--- src/rtl/lagd_dec_pkg.sv ---
// Shared types, register offsets and the reset-time rule table for the LAGD
// programmable address decoder.
package lagd_dec_pkg;

  localparam int          NUM_ISING_ISLANDS       = 4;
  localparam logic [63:0] L2_MEM_BASE_ADDR        = 64'h0000_0000_7000_0000;
  localparam logic [63:0] L2_MEM_SIZE             = 64'h0000_0000_1000_0000;
  localparam logic [63:0] ISING_ISLANDS_BASE_ADDR = 64'h0000_0000_8000_0000;
  localparam logic [63:0] MAX_MEM_PER_ISLAND      = 64'h0000_0000_0100_0000;

  localparam logic [11:0] REG_LOCK      = 12'h000;
  localparam logic [11:0] REG_MISS_CNT  = 12'h004;
  localparam logic [11:0] REG_RULE_BASE = 12'h100;

  localparam logic [4:0] OFF_START_LO = 5'h00;
  localparam logic [4:0] OFF_START_HI = 5'h04;
  localparam logic [4:0] OFF_END_LO   = 5'h08;
  localparam logic [4:0] OFF_END_HI   = 5'h0C;
  localparam logic [4:0] OFF_CTRL     = 5'h10;

  typedef struct packed {
    logic [63:0] start_addr;
    logic [63:0] end_addr;
    logic [7:0]  idx;
    logic        en;
  } rule_t;

  // Rule 0 is L2, rules 1..N are the Ising islands; the rest are disabled with start > end.
  function automatic rule_t rst_rule(input int r);
    rule_t rule;
    rule.start_addr = 64'd1;
    rule.end_addr   = 64'd0;
    rule.idx        = 8'd0;
    rule.en         = 1'b0;
    if (r == 0) begin
      rule.start_addr = L2_MEM_BASE_ADDR;
      rule.end_addr   = L2_MEM_BASE_ADDR + L2_MEM_SIZE - 64'd1;
      rule.en         = 1'b1;
    end else if (r <= NUM_ISING_ISLANDS) begin
      rule.start_addr = ISING_ISLANDS_BASE_ADDR + 64'(r - 1) * MAX_MEM_PER_ISLAND;
      rule.end_addr   = rule.start_addr + MAX_MEM_PER_ISLAND - 64'd1;
      rule.idx        = 8'(r);
      rule.en         = 1'b1;
    end
    return rule;
  endfunction

  function automatic logic [63:0] rst_start(input int r);
    rule_t rule;
    rule = rst_rule(r);
    return rule.start_addr;
  endfunction

  function automatic logic [63:0] rst_end(input int r);
    rule_t rule;
    rule = rst_rule(r);
    return rule.end_addr;
  endfunction

  function automatic logic [7:0] rst_idx(input int r);
    rule_t rule;
    rule = rst_rule(r);
    return rule.idx;
  endfunction

  function automatic logic rst_en(input int r);
    rule_t rule;
    rule = rst_rule(r);
    return rule.en;
  endfunction

endpackage

--- src/rtl/lagd_dec_match.sv ---
// Combinational priority matcher: the lowest-numbered enabled rule whose
// inclusive [start, end] window contains the address wins.
module lagd_dec_match #(
  parameter int unsigned NumRules  = 8,
  parameter int unsigned AddrWidth = 48,
  parameter int unsigned IdxWidth  = 4
) (
  input  logic [AddrWidth-1:0] start_i [NumRules],
  input  logic [AddrWidth-1:0] end_i   [NumRules],
  input  logic [IdxWidth-1:0]  idx_i   [NumRules],
  input  logic [NumRules-1:0]  en_i,
  input  logic [AddrWidth-1:0] addr_i,
  output logic [IdxWidth-1:0]  idx_o,
  output logic                 hit_o
);

  // Scanning from the top down lets the lowest matching rule overwrite the rest.
  always_comb begin
    idx_o = '0;
    hit_o = 1'b0;
    for (int r = int'(NumRules) - 1; r >= 0; r--) begin
      if (en_i[r] && (start_i[r] <= addr_i) && (addr_i <= end_i[r])) begin
        idx_o = idx_i[r];
        hit_o = 1'b1;
      end
    end
  end

endmodule

--- src/rtl/lagd_prog_addr_decoder.sv ---
// Runtime-programmable address decoder: register-programmable rule table,
// one-stage lookup pipeline with valid/ready, lock and decode-miss counter.
module lagd_prog_addr_decoder
  import lagd_dec_pkg::*;
#(
  parameter int unsigned         NumRules   = 8,
  parameter int unsigned         AddrWidth  = 48,
  parameter int unsigned         IdxWidth   = 4,
  parameter logic [IdxWidth-1:0] DefaultIdx = '0,
  parameter bit                  DefaultEn  = 1'b0
) (
  input  logic                 clk_i,
  input  logic                 rst_ni,
  input  logic                 cfg_req_i,
  input  logic                 cfg_we_i,
  input  logic [11:0]          cfg_addr_i,
  input  logic [31:0]          cfg_wdata_i,
  output logic                 cfg_gnt_o,
  output logic [31:0]          cfg_rdata_o,
  output logic                 cfg_err_o,
  input  logic                 lk_valid_i,
  output logic                 lk_ready_o,
  input  logic [AddrWidth-1:0] lk_addr_i,
  output logic                 rs_valid_o,
  input  logic                 rs_ready_i,
  output logic [IdxWidth-1:0]  rs_idx_o,
  output logic                 rs_hit_o,
  output logic                 rs_decerr_o
);

  logic [AddrWidth-1:0] start_q [NumRules];
  logic [AddrWidth-1:0] start_d [NumRules];
  logic [AddrWidth-1:0] end_q   [NumRules];
  logic [AddrWidth-1:0] end_d   [NumRules];
  logic [IdxWidth-1:0]  idx_q   [NumRules];
  logic [IdxWidth-1:0]  idx_d   [NumRules];
  logic [NumRules-1:0]  en_q, en_d;
  logic                 lock_q, lock_d;
  logic [31:0]          miss_cnt_q, miss_cnt_d;
  logic [31:0]          cfg_rdata_q, cfg_rdata_d;
  logic                 cfg_err_q, cfg_err_d;
  logic                 rs_valid_q, rs_valid_d;
  logic [IdxWidth-1:0]  rs_idx_q, rs_idx_d;
  logic                 rs_hit_q, rs_hit_d;
  logic                 rs_decerr_q, rs_decerr_d;

  logic                 cnt_clr;
  logic                 lk_accept;
  logic                 match_hit;
  logic [IdxWidth-1:0]  match_idx;
  logic [11:0]          rule_off;
  logic [6:0]           rule_sel;
  logic [4:0]           rule_field;
  logic [63:0]          start_ext, end_ext;
  logic                 field_ok;

  assign rule_off   = cfg_addr_i - REG_RULE_BASE;
  assign rule_sel   = rule_off[11:5];
  assign rule_field = rule_off[4:0];

  assign cfg_gnt_o = cfg_req_i;
  assign lk_ready_o = !rs_valid_q || rs_ready_i;
  assign lk_accept  = lk_valid_i && lk_ready_o;

  lagd_dec_match #(
    .NumRules  (NumRules),
    .AddrWidth (AddrWidth),
    .IdxWidth  (IdxWidth)
  ) u_match (
    .start_i (start_q),
    .end_i   (end_q),
    .idx_i   (idx_q),
    .en_i    (en_q),
    .addr_i  (lk_addr_i),
    .idx_o   (match_idx),
    .hit_o   (match_hit)
  );

  always_comb begin
    start_d     = start_q;
    end_d       = end_q;
    idx_d       = idx_q;
    en_d        = en_q;
    lock_d      = lock_q;
    cfg_rdata_d = '0;
    cfg_err_d   = 1'b0;
    cnt_clr     = 1'b0;
    start_ext   = '0;
    end_ext     = '0;
    field_ok    = 1'b0;
    if (cfg_req_i) begin
      if (cfg_addr_i[1:0] != 2'b00) begin
        cfg_err_d = 1'b1;
      end else if (cfg_addr_i == REG_LOCK) begin
        if (cfg_we_i) lock_d = lock_q | cfg_wdata_i[0];
        else          cfg_rdata_d = {31'b0, lock_q};
      end else if (cfg_addr_i == REG_MISS_CNT) begin
        if (cfg_we_i) cnt_clr = 1'b1;
        else          cfg_rdata_d = miss_cnt_q;
      end else if (cfg_addr_i >= REG_RULE_BASE) begin
        for (int i = 0; i < int'(NumRules); i++) begin
          if (rule_sel == 7'(i)) begin
            start_ext = 64'(start_q[i]);
            end_ext   = 64'(end_q[i]);
            field_ok  = 1'b1;
            // Table writes are dropped once locked; reads stay available.
            case (rule_field)
              OFF_START_LO: begin
                cfg_rdata_d = start_ext[31:0];
                if (cfg_we_i && !lock_q) start_d[i] = AddrWidth'({start_ext[63:32], cfg_wdata_i});
              end
              OFF_START_HI: begin
                cfg_rdata_d = start_ext[63:32];
                if (cfg_we_i && !lock_q) start_d[i] = AddrWidth'({cfg_wdata_i, start_ext[31:0]});
              end
              OFF_END_LO: begin
                cfg_rdata_d = end_ext[31:0];
                if (cfg_we_i && !lock_q) end_d[i] = AddrWidth'({end_ext[63:32], cfg_wdata_i});
              end
              OFF_END_HI: begin
                cfg_rdata_d = end_ext[63:32];
                if (cfg_we_i && !lock_q) end_d[i] = AddrWidth'({cfg_wdata_i, end_ext[31:0]});
              end
              OFF_CTRL: begin
                cfg_rdata_d = 32'({idx_q[i], 8'h00}) | {31'b0, en_q[i]};
                if (cfg_we_i && !lock_q) begin
                  en_d[i]  = cfg_wdata_i[0];
                  idx_d[i] = cfg_wdata_i[IdxWidth+7:8];
                end
              end
              default: field_ok = 1'b0;
            endcase
          end
        end
        if (cfg_we_i || !field_ok) cfg_rdata_d = '0;
        cfg_err_d = !field_ok || (cfg_we_i && lock_q);
      end else begin
        cfg_err_d = 1'b1;
      end
    end
  end

  always_comb begin
    rs_valid_d  = rs_valid_q;
    rs_idx_d    = rs_idx_q;
    rs_hit_d    = rs_hit_q;
    rs_decerr_d = rs_decerr_q;
    miss_cnt_d  = miss_cnt_q;
    if (lk_accept) begin
      rs_valid_d = 1'b1;
      if (match_hit) begin
        rs_idx_d    = match_idx;
        rs_hit_d    = 1'b1;
        rs_decerr_d = 1'b0;
      end else begin
        rs_idx_d    = DefaultEn ? DefaultIdx : '0;
        rs_hit_d    = 1'b0;
        rs_decerr_d = !DefaultEn;
        if (miss_cnt_q != '1) miss_cnt_d = miss_cnt_q + 32'd1;
      end
    end else if (rs_ready_i) begin
      rs_valid_d = 1'b0;
    end
    // A clear landing in the same cycle as a miss wins.
    if (cnt_clr) miss_cnt_d = '0;
  end

  always_ff @(posedge clk_i) begin
    if (!rst_ni) begin
      for (int r = 0; r < int'(NumRules); r++) begin
        start_q[r] <= AddrWidth'(rst_start(r));
        end_q[r]   <= AddrWidth'(rst_end(r));
        idx_q[r]   <= IdxWidth'(rst_idx(r));
        en_q[r]    <= rst_en(r);
      end
      lock_q      <= 1'b0;
      miss_cnt_q  <= '0;
      cfg_rdata_q <= '0;
      cfg_err_q   <= 1'b0;
      rs_valid_q  <= 1'b0;
      rs_idx_q    <= '0;
      rs_hit_q    <= 1'b0;
      rs_decerr_q <= 1'b0;
    end else begin
      start_q     <= start_d;
      end_q       <= end_d;
      idx_q       <= idx_d;
      en_q        <= en_d;
      lock_q      <= lock_d;
      miss_cnt_q  <= miss_cnt_d;
      cfg_rdata_q <= cfg_rdata_d;
      cfg_err_q   <= cfg_err_d;
      rs_valid_q  <= rs_valid_d;
      rs_idx_q    <= rs_idx_d;
      rs_hit_q    <= rs_hit_d;
      rs_decerr_q <= rs_decerr_d;
    end
  end

  assign cfg_rdata_o = cfg_rdata_q;
  assign cfg_err_o   = cfg_err_q;
  assign rs_valid_o  = rs_valid_q;
  assign rs_idx_o    = rs_idx_q;
  assign rs_hit_o    = rs_hit_q;
  assign rs_decerr_o = rs_decerr_q;

endmodule

--- config.mk ---
export PLATFORM = asap7
export DESIGN_NAME = lagd_prog_addr_decoder
export DESIGN_NICKNAME = d
export VERILOG_FILES = /design/src/rtl/lagd_dec_pkg.sv /design/src/rtl/lagd_dec_match.sv /design/src/rtl/lagd_prog_addr_decoder.sv
export SDC_FILE = /design/constraint.sdc
export NUM_CORES = 2
export LEC_CHECK = 0
export BUFFER_PORTS_ARGS = -buffer_cell BUFx2_ASAP7_75t_R
export CAP_MARGIN = 40
export CORE_MARGIN = 1.5
export CORE_UTILIZATION = 35
export CORNER = BC
export CTS_CLUSTER_SIZE = 10
export DETAILED_ROUTE_END_ITERATION = 16
export PLACE_DENSITY = 0.62
export SLEW_MARGIN = 25
export SYNTH_ARGS = -nofsm -noshare
export SYNTH_HDL_FRONTEND = slang
export SYNTH_SLANG_ARGS = --single-unit
--- constraint.sdc ---
# times in ps, capacitances in fF
create_clock -name clk_i -period 480 [get_ports clk_i]
set_input_delay 96 -clock clk_i [delete_from_list [all_inputs] [get_ports clk_i]]
set_output_delay 96 -clock clk_i [all_outputs]
set_load 5 [all_outputs]
==> summary.md <==
| Metric | Value |
|---|---|
| Count leader, synth | `NAND2x1` |
| Setup Buffers After CTS | `0` |
| Critical R2R Launch | `end_q[381]$_SDFFE_PN0P_` |
| Die ar. | `roughly 0.0028 sq mm` |
| CP Buf/Inv Count | `4` |
| Ant. Diodes | `0` |
| CTS Buf Count | `98` |
| Psw | `0.001694 W` |
| Yosys top cell by area | `DFFHQNx1` |
| M4 WL | `between 4000 and 5000 microns` |
| Worst Path Max Fanout | `15` |
| Worst-path cell chain | `BUFx2 -> BUFx3 -> XOR2x2 -> AND5x1 -> AND4x1 -> AND5x1 -> AOI211x1 -> OA221x2 -> OR4x1 -> OR5x1 -> BUFx6f -> OR4x2 -> BUFx6f -> OAI21x1 -> OA211x2` |
| Synth area leaders | `DFFHQNx1, OA211x2, NAND2x1, XOR2x2, BUFx2` |
| Max incr delay on CP | `between 40 and 50 ps` |
| RSZ-0062 raised after global routing | `no` |
| Async SR Flop Fraction | `0%` |
| H-tree level count | `3` |
| Total power | `around 0.0075 W` |
| Power per cell area | `7943 mW/mm^2` |
| Setup crit start kind | `input pin` |
| First-pass GRT wire length | `41710 microns` |
| Leakage | `a little under 700 nW` |
| Share of post-route cells with drive strength above 1 | `between 50% and 60%` |
| Synth unique cells | `44` |
| Final design utilization | `between 30% and 40%` |
| Uppermost layer routed | `M7` |
| Dpl cells | `roughly 7100` |
| Minimum clock period | `460.1 ps` |
| Clk pwr share | `roughly 53%` |
| Routed len/inst | `~4.3 microns` |
| Relative slew slack | `approximately 39%` |
| Setup crit end kind | `flop` |
| Clock buffer depth | `3` |
| Hold Path Depth | `3` |
| Worst EP required | `550 ps` |
| Num rows | `between 150 and 200` |
| WHS Endpoint | `rs_valid_o$_SDFFE_PN0P_` |
| Yosys warnings | `1` |
| CTS tree | `built` |
| GRT Residual Overflow | `0` |
| R2r worst-path depth | `14` |
| Final hold violation count | `0` |
| Main combinational cell family by area after synthesis | `compound AO/OA/AOI/OAI gates` |
| Initial core utilization | `between 30% and 40%` |
| Hold Crit Start | `lk_valid_i` |
| Post-Layout Cell Count | `around 7200` |
| Vias in the first global route | `just under 60000` |
| Setup-failing EPs final | `0` |
| Reg clk slew, reported paths | `9 ps` |
| Int Power | `about 0.0058 W` |
| M2 WL | `10360 microns` |
| Fmax | `~2200 MHz` |
| DR WL M3 | `around 14000 microns` |
| Synth top area share | `29.57%` |
| Residual DRC count | `0` |
| R2R setup slack | `~25 ps` |
| FF+latch count, synth | `around 880` |
| # clock sinks | `between 800 and 900` |
| CTS resizes | `0` |
| Die Span Y | `roughly 53 microns` |
| Worst r2r dst | `miss_cnt_q[25]$_SDFFE_PP0P_` |
| Family with the most delay on the worst path | `simple AND/OR/NAND/NOR gates` |
| Compound-gate portion of the synthesized area | `approximately a third` |
| Largest net degree at the start of global routing | `roughly 140` |
| Vias per inst | `between 9 and 10` |
| Gr usage total | `approximately 13%` |
| Simple logic cell fraction of the synthesized area | `21.35%` |
| Area grow syn2layout | `8.784%` |
| Drt pass-1 iters | `6` |
| Synthesized area | `868.9 sq um` |
| Number of routed nets with antenna violations | `0` |
| Slew of the pin with the lowest slew margin | `approximately 200 ps` |
| Die X | `roughly 53 microns` |
| Max Cap Viol | `0` |
| # IOs | `140` |
| Drt total wl | `roughly 31000 microns` |
| Initial DRC count | `2243` |
| Sequential share of the synthesized area | `between 20% and 30%` |
| Part of the power in registers | `a little under two fifths` |
| Post-Syn Area per Cell | `0.1314 sq um` |
| Min-Delay Path Class | `in -> reg` |
| Most frequent cells after synthesis | `NAND2x1, OA211x2, DFFHQNx1` |
| Switch share | `22.56%` |
| Slowest stage cell, crit path | `AND5x1` |
| Core Area | `0.002473 sq mm` |
| Hold-fix buffers, CTS | `0` |
| Final WS setup | `a little under 20 ps` |
| CP arrival | `530 ps` |
| Slew Viols, Final | `0` |
| Part of the power in combinational logic | `10.1%` |
| DP HPWL | `23510 microns` |
| Final period util | `95.86%` |
| # port buffers | `~140` |
| Skew final | `between 10 and 15 ps` |
| Dpl ws | `-52.69 ps` |
| CP Class | `in -> reg` |
| Clk Tree Root Cell | `BUFx16f` |
| WHS | `between 20 and 30 ps` |
| Most used flip-flop cell after synthesis | `DFFHQNx1` |
| Status | `finished clean` |
| Post-Syn Nets | `between 6000 and 7000` |
| Total vias in the final route | `roughly 70000` |
| Max VDD drop | `approximately 5.9 mV` |
| Post-layout net count | `6850` |
| Xor/xnor share of the synthesized area | `slightly above 9%` |
| Skew-Pair Late Insertion Delay | `85 ps` |
| Cells after synthesis | `about 6600` |
| Adder-cell share of the synthesized area | `roughly 1.7%` |
| GPL Wtd Cong | `between 0.6 and 0.7` |
==> layout by cell type, fill, tap and decap left out, types with 6 or more instances in the layout <==
cell	netlist	final
NAND2x1	989	982
OA211x2	971	971
DFFHQNx1	881	881
BUFx3	35	389
XOR2x2	318	318
AO21x1	249	249
OA21x2	236	236
AND2x2	235	235
OR2x2	223	222
INVx1	217	216
OA22x2	206	206
OA222x2	193	193
XNOR2x2	178	178
NOR2x1	139	139
BUFx2	567	139
BUFx6f	11	125
MAJx2	111	111
AND3x1	111	110
AO22x1	103	103
OR3x1	107	100
AO221x1	91	91
BUFx24	0	89
AND4x1	80	80
OR4x1	70	70
AND5x1	61	61
OAI21x1	56	56
AOI21x1	32	32
OAI22x1	30	30
OR5x1	28	28
AOI211x1	15	15
BUFx16f	0	10
AO211x2	9	9
AOI221x1	9	9
AOI22x1	8	8
NAND2x2	0	7
NAND3x1	6	6
XNOR2x1	6	6
==> cell families after synthesis <==
group                      count (synthesis)
and+or+nand+nor                         2056
DFF                                      881
AOI/OAI and AO/OA                       2226
buffers and inverters                    835
xor gates and xnor gates                 502
adders and majority gates                111
==> state kept, by name (all words and copies together), names as in the netlist <==
register	cells
cfg_err_o	1
cfg_rdata_o	32
en_q	8
end_q	384
idx_q	32
lock_q	1
miss_cnt_q	32
rs_decerr_o	1
rs_hit_o	1
rs_idx_o	4
rs_valid_o	1
start_q	384
==> cell type report <==
cell class / instances / area, sq um
inverter: 217 / 9.506
fill: 11190 / 1528
clock buffer: 99 / 41.89
multi-input combinational: 4895 / 556.5
sequential: 881 / 256.9
tap: 461 / 13.44
clock inverter: 8 / 3.091
timing repair buffer: 659 / 63.83
==> power groups by stage <==
stage	Combinational, W	Sequential, W	Clock [W]
after floorplan	0.000554	0.00286	0
after global placement	0.000740	0.00286	0
after detailed placement	0.000745	0.00286	0
after CTS	0.000747	0.00279	0.00396
after global routing	0.000776	0.00278	0.00407
final	0.000759	0.00278	0.00396
==> worst min-delay path, cell delays in order <==
cell	delay (ps)
BUFx2	12
INVx1	7
AOI21x1	7
==> metrics by stage <==
step / cell area [sq um] / setup TNS [ps]
5_1_grt: 945.2 / 0
4_1_cts: 944.9 / 0
2_1_floorplan: 868.9 / 0
6_report: 945.2 / 0
3_3_place_gp: 898.7 / -1274
3_5_place_dp: 899.9 / -1286
==> layer usage <==
metal	up-vias	GRT usage, %
M7	-	0.3775
M6	10	0.2991
M5	44	3.339
M4	667	5.274
M3	6301	24.71
M2	40310	27.75
M1	24570	-
==> how the worst max path moves through the flow <==
| stage | start | to | slack [ps] | cells past startpoint |
|---|---|---|---|---|
| 6_report | lk_addr_i[47] | miss_cnt_q[25]$_SDFFE_PP0P_ | 20 | 15 |
| 4_1_cts | start_q[269]$_SDFFE_PN0P_ | miss_cnt_q[29]$_SDFFE_PP0P_ | 32 | 14 |
| 2_1_floorplan | lk_addr_i[28] | miss_cnt_q[29]$_SDFFE_PP0P_ | 9 | 14 |
| 5_1_grt | start_q[269]$_SDFFE_PN0P_ | miss_cnt_q[25]$_SDFFE_PP0P_ | 22 | 14 |
| 3_3_place_gp | lk_addr_i[38] | miss_cnt_q[29]$_SDFFE_PP0P_ | -54 | 15 |
| 3_5_place_dp | lk_addr_i[38] | miss_cnt_q[29]$_SDFFE_PP0P_ | -53 | 15 |
No activity file was read; power rests on OpenSTA's default activity.
